$ cat src/rtl/pipeline_hazard_ctrl_if.sv
// Issue/hazard control bus between the core datapath (master) and the hazard controller (slave).
// Ports: F-stage decode info, branch/memory status in; stall/flush/forward/writeback controls out.
// Combinational signalling only, no handshake latency of its own.
interface pipeline_hazard_ctrl_if #(
    parameter int REG_AW = 5,
    parameter int CNT_W  = 16
);
    logic              f_valid;
    logic [REG_AW-1:0] f_rs1;
    logic [REG_AW-1:0] f_rs2;
    logic              f_use_rs1;
    logic              f_use_rs2;
    logic [REG_AW-1:0] f_rd;
    logic              f_wr_rd;
    logic              f_is_load;
    logic              branch_taken;
    logic              mem_ready;
    logic              stall_f;
    logic              flush_f;
    logic              e_valid_o;
    logic [1:0]        fwd_rs1;
    logic [1:0]        fwd_rs2;
    logic              wb_en;
    logic [REG_AW-1:0] wb_rd;
    logic [CNT_W-1:0]  stall_count;

    // Core side: presents the decoded F instruction, consumes the controls.
    modport master (
        output f_valid, f_rs1, f_rs2, f_use_rs1, f_use_rs2, f_rd, f_wr_rd, f_is_load,
               branch_taken, mem_ready,
        input  stall_f, flush_f, e_valid_o, fwd_rs1, fwd_rs2, wb_en, wb_rd, stall_count
    );

    // Hazard controller side.
    modport slave (
        input  f_valid, f_rs1, f_rs2, f_use_rs1, f_use_rs2, f_rd, f_wr_rd, f_is_load,
               branch_taken, mem_ready,
        output stall_f, flush_f, e_valid_o, fwd_rs1, fwd_rs2, wb_en, wb_rd, stall_count
    );
endinterface

$ cat src/rtl/pipeline_hazard_ctrl.sv
// Issue/hazard controller for the F->E->W core: tracks E/W destinations, selects operand forwarding,
// stalls F on load-use and on a load waiting for memory, squashes F on a taken branch, drives regfile write.
// Ports: clk, reset (sync, active-high), bus (slave modport). Outputs are combinational from state + F inputs.
module pipeline_hazard_ctrl #(
    parameter int REG_AW = 5,
    parameter int CNT_W  = 16
) (
    input  logic                 clk,
    input  logic                 reset,
    pipeline_hazard_ctrl_if.slave bus
);
    // E and W slot state
    logic              e_vld, e_wr, e_ld;
    logic [REG_AW-1:0] e_rd;
    logic              w_vld, w_wr, w_ld;
    logic [REG_AW-1:0] w_rd;
    logic [CNT_W-1:0]  cnt;

    logic match_e1, match_e2, match_w1, match_w2;
    logic freeze, load_use, flush;

    // A source matches a slot only if it is really read, is not x0, and the slot will write it.
    assign match_e1 = bus.f_use_rs1 && (bus.f_rs1 != '0) && e_vld && e_wr && (e_rd == bus.f_rs1);
    assign match_e2 = bus.f_use_rs2 && (bus.f_rs2 != '0) && e_vld && e_wr && (e_rd == bus.f_rs2);
    assign match_w1 = bus.f_use_rs1 && (bus.f_rs1 != '0) && w_vld && w_wr && (w_rd == bus.f_rs1);
    assign match_w2 = bus.f_use_rs2 && (bus.f_rs2 != '0) && w_vld && w_wr && (w_rd == bus.f_rs2);

    // Whole pipe holds while the load in W waits on memory; this beats any branch or stall.
    assign freeze   = w_vld && w_ld && !bus.mem_ready;
    assign flush    = bus.branch_taken && !freeze;
    assign load_use = bus.f_valid && e_ld && (match_e1 || match_e2);

    assign bus.stall_f     = freeze || (!bus.branch_taken && load_use);
    assign bus.flush_f     = flush;
    assign bus.e_valid_o   = e_vld;
    assign bus.wb_en       = w_vld && w_wr && (w_rd != '0) && !freeze;
    assign bus.wb_rd       = w_rd;
    assign bus.stall_count = cnt;

    // A load in E has no result yet, so a match there falls through to W (the stall covers it anyway).
    always_comb begin
        bus.fwd_rs1 = 2'b00;
        if (match_e1 && !e_ld)  bus.fwd_rs1 = 2'b01;
        else if (match_w1)      bus.fwd_rs1 = 2'b10;
    end

    always_comb begin
        bus.fwd_rs2 = 2'b00;
        if (match_e2 && !e_ld)  bus.fwd_rs2 = 2'b01;
        else if (match_w2)      bus.fwd_rs2 = 2'b10;
    end

    always_ff @(posedge clk) begin
        if (reset) begin
            e_vld <= 1'b0;
            e_wr  <= 1'b0;
            e_ld  <= 1'b0;
            e_rd  <= '0;
            w_vld <= 1'b0;
            w_wr  <= 1'b0;
            w_ld  <= 1'b0;
            w_rd  <= '0;
            cnt   <= '0;
        end else begin
            if (bus.stall_f && (cnt != '1))
                cnt <= cnt + CNT_W'(1);
            if (!freeze) begin
                // E always retires into W when the pipe moves
                w_vld <= e_vld;
                w_wr  <= e_wr;
                w_ld  <= e_ld;
                w_rd  <= e_rd;
                if (flush || load_use) begin
                    // bubble: squashed wrong-path F or held dependent instruction
                    e_vld <= 1'b0;
                    e_wr  <= 1'b0;
                    e_ld  <= 1'b0;
                    e_rd  <= '0;
                end else begin
                    e_vld <= bus.f_valid;
                    e_wr  <= bus.f_wr_rd;
                    e_ld  <= bus.f_is_load;
                    e_rd  <= bus.f_rd;
                end
            end
        end
    end
endmodule

$ cat src/flat_wrapper.sv
// flat-port wrapper written by rule: the top's interface ports become plain ports
module pipeline_hazard_ctrl_flat 
#(
    parameter int REG_AW = 5,
    parameter int CNT_W  = 16
)
  (clk, reset, bus_f_valid, bus_f_rs1, bus_f_rs2, bus_f_use_rs1, bus_f_use_rs2, bus_f_rd, bus_f_wr_rd, bus_f_is_load, bus_branch_taken, bus_mem_ready, bus_stall_f, bus_flush_f, bus_e_valid_o, bus_fwd_rs1, bus_fwd_rs2, bus_wb_en, bus_wb_rd, bus_stall_count);
  pipeline_hazard_ctrl_if #(.REG_AW(REG_AW), .CNT_W(CNT_W)) bus_i ();
  input  logic clk;
  input  logic reset;
  input wire logic [$bits(bus_i.f_valid)-1:0] bus_f_valid;
  input wire logic [$bits(bus_i.f_rs1)-1:0] bus_f_rs1;
  input wire logic [$bits(bus_i.f_rs2)-1:0] bus_f_rs2;
  input wire logic [$bits(bus_i.f_use_rs1)-1:0] bus_f_use_rs1;
  input wire logic [$bits(bus_i.f_use_rs2)-1:0] bus_f_use_rs2;
  input wire logic [$bits(bus_i.f_rd)-1:0] bus_f_rd;
  input wire logic [$bits(bus_i.f_wr_rd)-1:0] bus_f_wr_rd;
  input wire logic [$bits(bus_i.f_is_load)-1:0] bus_f_is_load;
  input wire logic [$bits(bus_i.branch_taken)-1:0] bus_branch_taken;
  input wire logic [$bits(bus_i.mem_ready)-1:0] bus_mem_ready;
  output wire logic [$bits(bus_i.stall_f)-1:0] bus_stall_f;
  output wire logic [$bits(bus_i.flush_f)-1:0] bus_flush_f;
  output wire logic [$bits(bus_i.e_valid_o)-1:0] bus_e_valid_o;
  output wire logic [$bits(bus_i.fwd_rs1)-1:0] bus_fwd_rs1;
  output wire logic [$bits(bus_i.fwd_rs2)-1:0] bus_fwd_rs2;
  output wire logic [$bits(bus_i.wb_en)-1:0] bus_wb_en;
  output wire logic [$bits(bus_i.wb_rd)-1:0] bus_wb_rd;
  output wire logic [$bits(bus_i.stall_count)-1:0] bus_stall_count;
  assign bus_i.f_valid = bus_f_valid;
  assign bus_i.f_rs1 = bus_f_rs1;
  assign bus_i.f_rs2 = bus_f_rs2;
  assign bus_i.f_use_rs1 = bus_f_use_rs1;
  assign bus_i.f_use_rs2 = bus_f_use_rs2;
  assign bus_i.f_rd = bus_f_rd;
  assign bus_i.f_wr_rd = bus_f_wr_rd;
  assign bus_i.f_is_load = bus_f_is_load;
  assign bus_i.branch_taken = bus_branch_taken;
  assign bus_i.mem_ready = bus_mem_ready;
  assign bus_stall_f = bus_i.stall_f;
  assign bus_flush_f = bus_i.flush_f;
  assign bus_e_valid_o = bus_i.e_valid_o;
  assign bus_fwd_rs1 = bus_i.fwd_rs1;
  assign bus_fwd_rs2 = bus_i.fwd_rs2;
  assign bus_wb_en = bus_i.wb_en;
  assign bus_wb_rd = bus_i.wb_rd;
  assign bus_stall_count = bus_i.stall_count;
  pipeline_hazard_ctrl #(.REG_AW(REG_AW), .CNT_W(CNT_W)) u_core (.clk(clk), .reset(reset), .bus(bus_i));
endmodule
$ cat config.mk
export PLATFORM = ihp-sg13g2
export DESIGN_NAME = pipeline_hazard_ctrl_flat
export DESIGN_NICKNAME = d
export VERILOG_FILES = /design/src/rtl/pipeline_hazard_ctrl_if.sv /design/src/rtl/pipeline_hazard_ctrl.sv /design/src/flat_wrapper.sv
export SDC_FILE = /design/constraint.sdc
export NUM_CORES = 1
export LEC_CHECK = 0
export BUFFER_PORTS_ARGS = -buffer_cell sg13g2_buf_2
export CAP_MARGIN = 0
export CORE_MARGIN = 20
export CORE_UTILIZATION = 35
export CTS_CLUSTER_DIAMETER = 40
export DETAILED_ROUTE_END_ITERATION = 10
export PLACE_DENSITY = 0.57
export SETUP_SLACK_MARGIN = 0.5
export SLEW_MARGIN = 20
export SYNTH_ARGS = -nofsm -noshare
export SYNTH_HDL_FRONTEND = slang
export SYNTH_SLANG_ARGS = --single-unit
export TNS_END_PERCENT = 20
$ cat constraint.sdc
create_clock -name clk -period 3.1 [get_ports clk]
set_input_delay 0.62 -clock clk [delete_from_list [all_inputs] [get_ports clk]]
set_output_delay 0.62 -clock clk [all_outputs]
set_load 0.01 [all_outputs]
==> out/metrics.csv, run 1 <==
stage;metric;value;unit
pwr;power_frac_clock;24.5;%
final_layout;drive_gt1_share;19.7;%
global_routing;grt_pass1_wl;11.7;mm
global_routing;antenna_found_initial;0;
setup_path;r2r_setup_slack;1.54;ns
floorplanning;io_pins;53;
pwr;power.share.combinational;5.6;%
floorplanning;start_util;37.4;%
clock_network;cts_resized;0;
final_layout;final_area;4340;sq um
timing;worst_clock_skew;0.00393;ns
timing;setup_viol;0;
place;postPlaceCellArea;4210;sq um
timing;worst_slew_pin_slew;0.449;ns
global_routing;grt_use_metal4;0;%
logic_synthesis;mappedNetlistArea;3530;sq um
global_routing;use_metal3;8.14;%
logic_synthesis;synth_cell_type_count;29;
drt;dr.pass1.iters;4;
global_routing;grt_util_metal2;14.1;%
global_routing;busiest_layer;Metal2;
logic_synthesis;post-synth-top-area-cell;dfrbpq_1;
setup_path;crit_type;in -> out;
clock_network;cts_made_buffers;9;
logic_synthesis;synth-seq-cells;32;
logic_synthesis;synth_top_area_share;44.4;%
clock_network;insertion_delay;0.22;ns
pwr;switching_share;15.4;%
drt;drt-total-wl;7.26;mm
floorplanning;die_h;140;um
floorplanning;die_area;19700;sq um
pwr;p_switching;126;uW
final_layout;final_nets;351;
drt;wl_metal4;115;um
logic_synthesis;ys_warn_count;1;
global_routing;grt_max_degree;9;
timing;rsz0062_at_grt;false;
place;port_buffers;52;
place;place_hpwl;5.87;mm
logic_synthesis;avgSynthCellArea;15.1;sq um
drt;antenna_left;0;
drt;wire_per_inst;22.3;um
setup_path;start_kind;input port;
clock_network;cts_tree;done;
flow_run;maxCapViolations;0;
min_path;hold_class;reg -> reg;
timing;drv_fanout;0;
pwr;p_leak;0.327;uW
pwr;ir_drop;2130;uV
final_layout;seqCellArea;1570;sq um
clock_network;cts_sinks;32;
final_layout;num-fill-cells;608;
final_layout;area_growth;22.9;%
drt;via_count;1718;
timing;fin_crit_sh;76.5;%
pwr;intPower;692;uW
final_layout;antenna_cells;0;
global_routing;grt_pass1_vias;1797;
outcome;status;finished clean;
setup_path;cp_max_fo;8;
drt;wl_metal2;4.12;mm
logic_synthesis;ys_top_cells_by_area;dfrbpq_1 (44%), nand2_1 (6.8%), xor2_1 (6.6%);
final_layout;multi_input_comb_area;1770;sq um
timing;hold_violations;0;
logic_synthesis;postSynthCellCount;234;
clock_network;hold_buffers;0;
timing;drv_slew;0;
clock_network;clk_transition_reported_paths;0.03;ns
setup_path;endpoint_kind;primary output;
pwr;p_per_area;189;nW/um^2
clock_network;clock_tree.root_cell;buf_4;
drt;drc;0;
place;gp_congestion;0.495;
setup_path;arrival;1.75;ns
clock_network;postCtsSetupRepairBufs;0;
floorplanning;row_count;25;
floorplanning;tapCellCount;0;
global_routing;grt_use_total;5.37;%
floorplanning;core_area;9430;sq um
timing;tns;0;ns
logic_synthesis;ys_seq_area_share;44.4;%
floorplanning;die_w;140;um
pwr;seq_power_share;69.9;%
timing;fmax;0.422;GHz
clock_network;h-tree-depth;3;
drt;via_per_inst;5.29;
setup_path;cp.required;2.48;ns
timing;slew_headroom;82.1;%
drt;drt_iter0_drc;71;
timing;min_period;2.37;ns
clock_network;clockBufferDepth;2;
global_routing;overflow;0;
drt;metal3_wirelength;3.03;mm
[state kept, by name, indices dropped and copies added, names as in the netlist]
register                flops
u_core.w_wr                 1
u_core.e_rd                 5
u_core.w_vld                1
u_core.bus.wb_rd            5
u_core.bus.stall_count     16
u_core.e_ld                 1
u_core.w_ld                 1
u_core.bus.e_valid_o        1
u_core.e_wr                 1
[Yosys cell counts]
cell type,n
nand2_1,33
dfrbpq_1,32
inv_1,22
a21oi_1,21
xor2_1,16
nand3_1,15
o21ai_1,12
nor2_1,11
and3_1,7
a21o_1,6
mux2_1,6
nor2b_1,6
and2_1,5
buf_1,5
nor3_1,5
nor4_1,5
and4_1,4
nand4_1,4
or2_1,4
xnor2_1,3
a221oi_1,2
buf_2,2
nor4_2,2
a21oi_2,1
a22oi_1,1
dlygate4sd2_1,1
nand3b_1,1
or3_1,1
tiehi,1
[routing by layer]
metal	part of all wire, %	up-vias
Metal5	0	-
Metal4	1.6	0
Metal3	42	21
Metal2	57	725
Metal1	-	972
[worst max-delay path, stage by stage]
cell and delay, ns:
buf_2 0.07, or2_1 0.10, a221oi_1 0.19, a22oi_1 0.23, o21ai_1 0.36, buf_2 0.18
[area by class of cell]
type / count / area share, %
multi-input cells: 171 / 40.7
flip-flops and latches: 32 / 36.1
repair buffers: 59 / 12.0
tie cells: 32 / 5.35
clock buffers: 9 / 3.01
inverters: 22 / 2.76
[final timing paths]
check,startpoint,to,depth (start not counted)
worst max-delay path,bus_f_rs1[4],bus_stall_f,6
worst min register to register,u_core.e_ld,u_core.e_ld,2
worst max register to register,u_core.e_rd[4],u_core.bus.stall_count[2],6
worst min-delay path,u_core.e_ld,u_core.e_ld,2
[power by group through the flow]
stage / registers [uW] / logic [uW] / clock network [uW]
2_1_floorplan: 576 / 26.1 / 0
6_report: 572 / 46.2 / 200
5_1_grt: 572 / 52.5 / 224
4_1_cts: 572 / 46.0 / 208
3_5_place_dp: 578 / 45.9 / 0
3_3_place_gp: 578 / 45.5 / 0
[per-stage QoR]
step	setup slack, ns	instances	utilization [%]	total power (uW)	hold WS [ns]
floorplan	1.16	265	-	602	0.272
global placement	0.765	316	44.6	624	0.294
detailed placement	0.731	316	44.6	624	0.300
CTS	0.726	325	46.0	826	0.309
global route	0.561	325	46.0	849	0.334
finish	0.728	325	46.0	818	0.309
[placed cells by master, fill, tap and decap left out, drive strengths merged]
cell type / instances
tiehi: 32
xor2: 16
inv: 22
nand2: 33
nor3: 5
nor4: 7
nor2: 11
buf: 68
a22oi: 1
or2: 4
nand3: 15
and2: 5
a21oi: 22
dfrbpq: 32
o21ai: 12
mux2: 6
or3: 1
nand3b: 1
a21o: 6
and3: 7
xnor2: 3
nor2b: 6
nand4: 4
and4: 4
a221oi: 2
[kinds of logic after synthesis]
group           synth area share (%)
simple gates                    26.9
buf+inv                         5.35
compound gates                  12.2
flops                           44.4
xor+xnor                        7.81
mux                             3.08
other cells                    0.206
Note: power is estimated with default switching activity, not from simulation.
==> run 2, diff against run 1 <==
--- a/config.mk
+++ b/config.mk
@@ -5,6 +5,7 @@
 export SDC_FILE = /design/constraint.sdc
 export NUM_CORES = 1
 export LEC_CHECK = 0
+export ABC_AREA = 1
 export BUFFER_PORTS_ARGS = -buffer_cell sg13g2_buf_2
 export CAP_MARGIN = 0
 export CORE_MARGIN = 20
==> constraint.sdc (replaced) <==
create_clock -name clk -period 2.3 [get_ports clk]
set_input_delay 0.46 -clock clk [delete_from_list [all_inputs] [get_ports clk]]
set_output_delay 0.46 -clock clk [all_outputs]
set_load 0.01 [all_outputs]
==> out/metrics.csv, run 2 <==
stage;metric;value;unit
drt;drt-total-wl;7.56;mm
drt;antenna_left;0;
final_layout;final_common_cell;buf_2;
logic_synthesis;mappedNetlistArea;3510;sq um
place;place_ws;0.356;ns
place;gp_congestion;0.499;
logic_synthesis;post-synth-top-area-cell;dfrbpq_1;
floorplanning;core_area;9430;sq um
floorplanning;die_area;19600;sq um
drt;wl_metal4;127;um
clock_network;cts_tree;done;
min_path;holdPathStages;2;
logic_synthesis;ys_top_cells_by_area;dfrbpq_1 (45%), nand2_1 (7.7%), a21oi_1 (7.0%);
timing;min_period;1.78;ns
global_routing;grt_pass1_wl;11.5;mm
pwr;p_per_area;241;nW/um^2
setup_path;crit_path_top_delay_cell;nand3_1;
floorplanning;start_util;37.2;%
timing;slew_headroom;93.0;%
logic_synthesis;ys_seq_area_share;44.7;%
logic_synthesis;synth_top_area_share;44.7;%
floorplanning;row_count;25;
final_layout;largest_reg_flops;16;
min_path;hp-start;u_core.e_wr;
setup_path;r2r_cells;11;
drt;wl_metal2;4.09;mm
floorplanning;tapCellCount;0;
clock_network;h-tree-depth;3;
min_path;whs_endpoint;u_core.w_wr;
timing;tns;0;ns
setup_path;crit_type;in -> out;
drt;wire_per_inst;21.1;um
drt;drt_iter0_drc;97;
drt;via_per_inst;5.12;
pwr;ir_drop;2150;uV
timing;fmax;0.562;GHz
global_routing;grt_pass1_vias;1837;
drt;dr.pass1.iters;4;
clock_network;clock_tree.root_cell;buf_4;
drt;via_count;1839;
timing;hold_violations;0;
pwr;p_leak;0.315;uW
logic_synthesis;ys_warn_count;1;
place;port_buffers;52;
setup_path;rr_endpoint;u_core.bus.stall_count[10];
place;place_hpwl;5.84;mm
timing;layout_setup_ws;0.521;ns
clock_network;clockBufferDepth;2;
global_routing;overflow;0;
global_routing;grt_max_degree;9;
clock_network;cts_made_buffers;9;
setup_path;regToRegStartpoint;u_core.bus.stall_count[1];
logic_synthesis;postSynthCellCount;245;
setup_path;start_kind;input port;
clock_network;clk_transition_reported_paths;0.04;ns
final_layout;antenna_cells;0;
min_path;hold_class;reg -> reg;
final_layout;num-fill-cells;603;
logic_synthesis;synth_most_common_cell;nand2_1;
floorplanning;die_w;140;um
final_layout;drive_gt1_share;26.2;%
setup_path;cp_max_fo;5;
logic_synthesis;avgSynthCellArea;14.3;sq um
timing;setup_viol;0;
setup_path;cp.required;1.84;ns
setup_path;endpoint_kind;primary output;
timing;worst_slew_pin_slew;0.176;ns
clock_network;insertion_delay;0.22;ns
flow_run;maxCapViolations;0;
logic_synthesis;synth_commonest_cells;nand2_1 (37), dfrbpq_1 (32), inv_1 (30);
clock_network;cts_sinks;32;
logic_synthesis;synth-seq-cells;32;
drt;drc;0;
logic_synthesis;synth_cell_type_count;26;
setup_path;r2r_setup_slack;0.67;ns
logic_synthesis;ys.flop_type;dfrbpq_1;
final_layout;final_nets;385;
timing;worst_clock_skew;0.00216;ns
timing;fin_crit_sh;77.3;%
setup_path;critPathMaxStageDelay;0.13;ns
final_layout;layout_common_cells;buf_2 (47), nand2_1 (35), tiehi (32);
timing;drv_slew;0;
outcome;status;finished clean;
final_layout;area_growth;32.3;%
drt;metal3_wirelength;3.35;mm
setup_path;path_cells;buf_16 -> nand2b_1 -> nand3_1 -> nor3_2 -> nand3_1 -> nand2_1 -> nand2b_1 -> nand2_2 -> nand2b_2 -> inv_4 -> buf_8;
setup_path;arrival;1.32;ns
timing;drv_fanout;0;
timing;rsz0062_at_grt;true;
floorplanning;io_pins;53;
global_routing;grt_use_total;5.36;%
global_routing;antenna_found_initial;0;
floorplanning;die_h;140;um
run 2: changes by cell type after synthesis, moves of 5 or more:
cell / before / now
and3_1: 7 / 0
nor2_1: 11 / 19
xnor2_1: 3 / 8
nand3_1: 15 / 22
nand2b_1: 0 / 6
mux2_1: 6 / 0
a21oi_1: 21 / 27
xor2_1: 16 / 11
a21o_1: 6 / 0
inv_1: 22 / 30
o21ai_1: 12 / 7
run 2: cell type report:
| cell class | instances | area [sq um] | share of cell area, % |
|---|---|---|---|
| Clock buffer | 9 | 131 | 2.81 |
| Tie cell | 32 | 232 | 5.00 |
| Sequential cell | 32 | 1580 | 34.0 |
| Timing Repair Buffer | 82 | 816 | 17.6 |
| Multi-Input combinational cell | 174 | 1710 | 36.8 |
| Inverter | 30 | 176 | 3.79 |
run 2: through the flow:
step | power, uW | instances | hold WS (ns) | utilization (%) | area [sq um]
floorplan | 815 | 276 | 0.275 | - | 3730
global placement | 845 | 332 | 0.295 | 44.3 | 4180
detailed placement | 845 | 332 | 0.295 | 44.3 | 4180
CTS | 1120 | 344 | 0.311 | 45.9 | 4330
global route | 1160 | 359 | 0.334 | 49.2 | 4640
finish | 1120 | 359 | 0.312 | 49.2 | 4640
run 2: metal layers:
layer	GRT usage [%]	vias up	share of wire, %
Metal5	0	-	0
Metal4	0	0	1.7
Metal3	8.66	23	44
Metal2	13.4	795	54
Metal1	-	1021	-
run 2: worst max-delay path, delay by kind of cell:
| family | cells | cell delay (ns) |
|---|---|---|
| buffers and inverters | 3 | 0.17 |
| AND/OR/NAND/NOR | 8 | 0.69 |
run 2: worst max path at each step:
| stage | startpoint | endpoint | slack, ns | cells past startpoint |
|---|---|---|---|---|
| floorplan | bus_f_rs2[2] | bus_stall_f | 0.58 | 11 |
| global placement | bus_f_rs1[0] | bus_stall_f | 0.38 | 10 |
| detailed placement | bus_f_rs2[2] | u_core.bus.stall_count[9] | 0.36 | 16 |
| CTS | bus_f_rs2[2] | bus_stall_f | 0.41 | 12 |
| global route | bus_f_rs2[2] | bus_stall_f | 0.45 | 12 |
| finish | bus_f_rs2[1] | bus_stall_f | 0.52 | 11 |
run 2: what timing repair did:
item | 4_1_cts | 5_1_grt
hold buffers | 0 | 0
resized for setup | 1 | 27
setup buffers | 3 | 15
endpoints found under the setup margin | 9 | 16
pin swaps | 1 | 14
cloned | 0 | 0
run 2: cell families (layout without fill, tap and decap cells):
family | count (synthesis) | in the layout | share of synthesized area, %
simple gates | 116 | 116 | 28.7
compound gates | 39 | 39 | 10.6
buf+inv | 38 | 121 | 7.91
flops | 32 | 32 | 44.7
xor+xnor | 19 | 19 | 7.86
other cells | 1 | 32 | 0.207
run 2: where the power goes:
part	switching (uW)	internal (uW)	total, uW
registers	7.51	764	771
clock network	126	143	269
logic	38.9	40.7	79.7
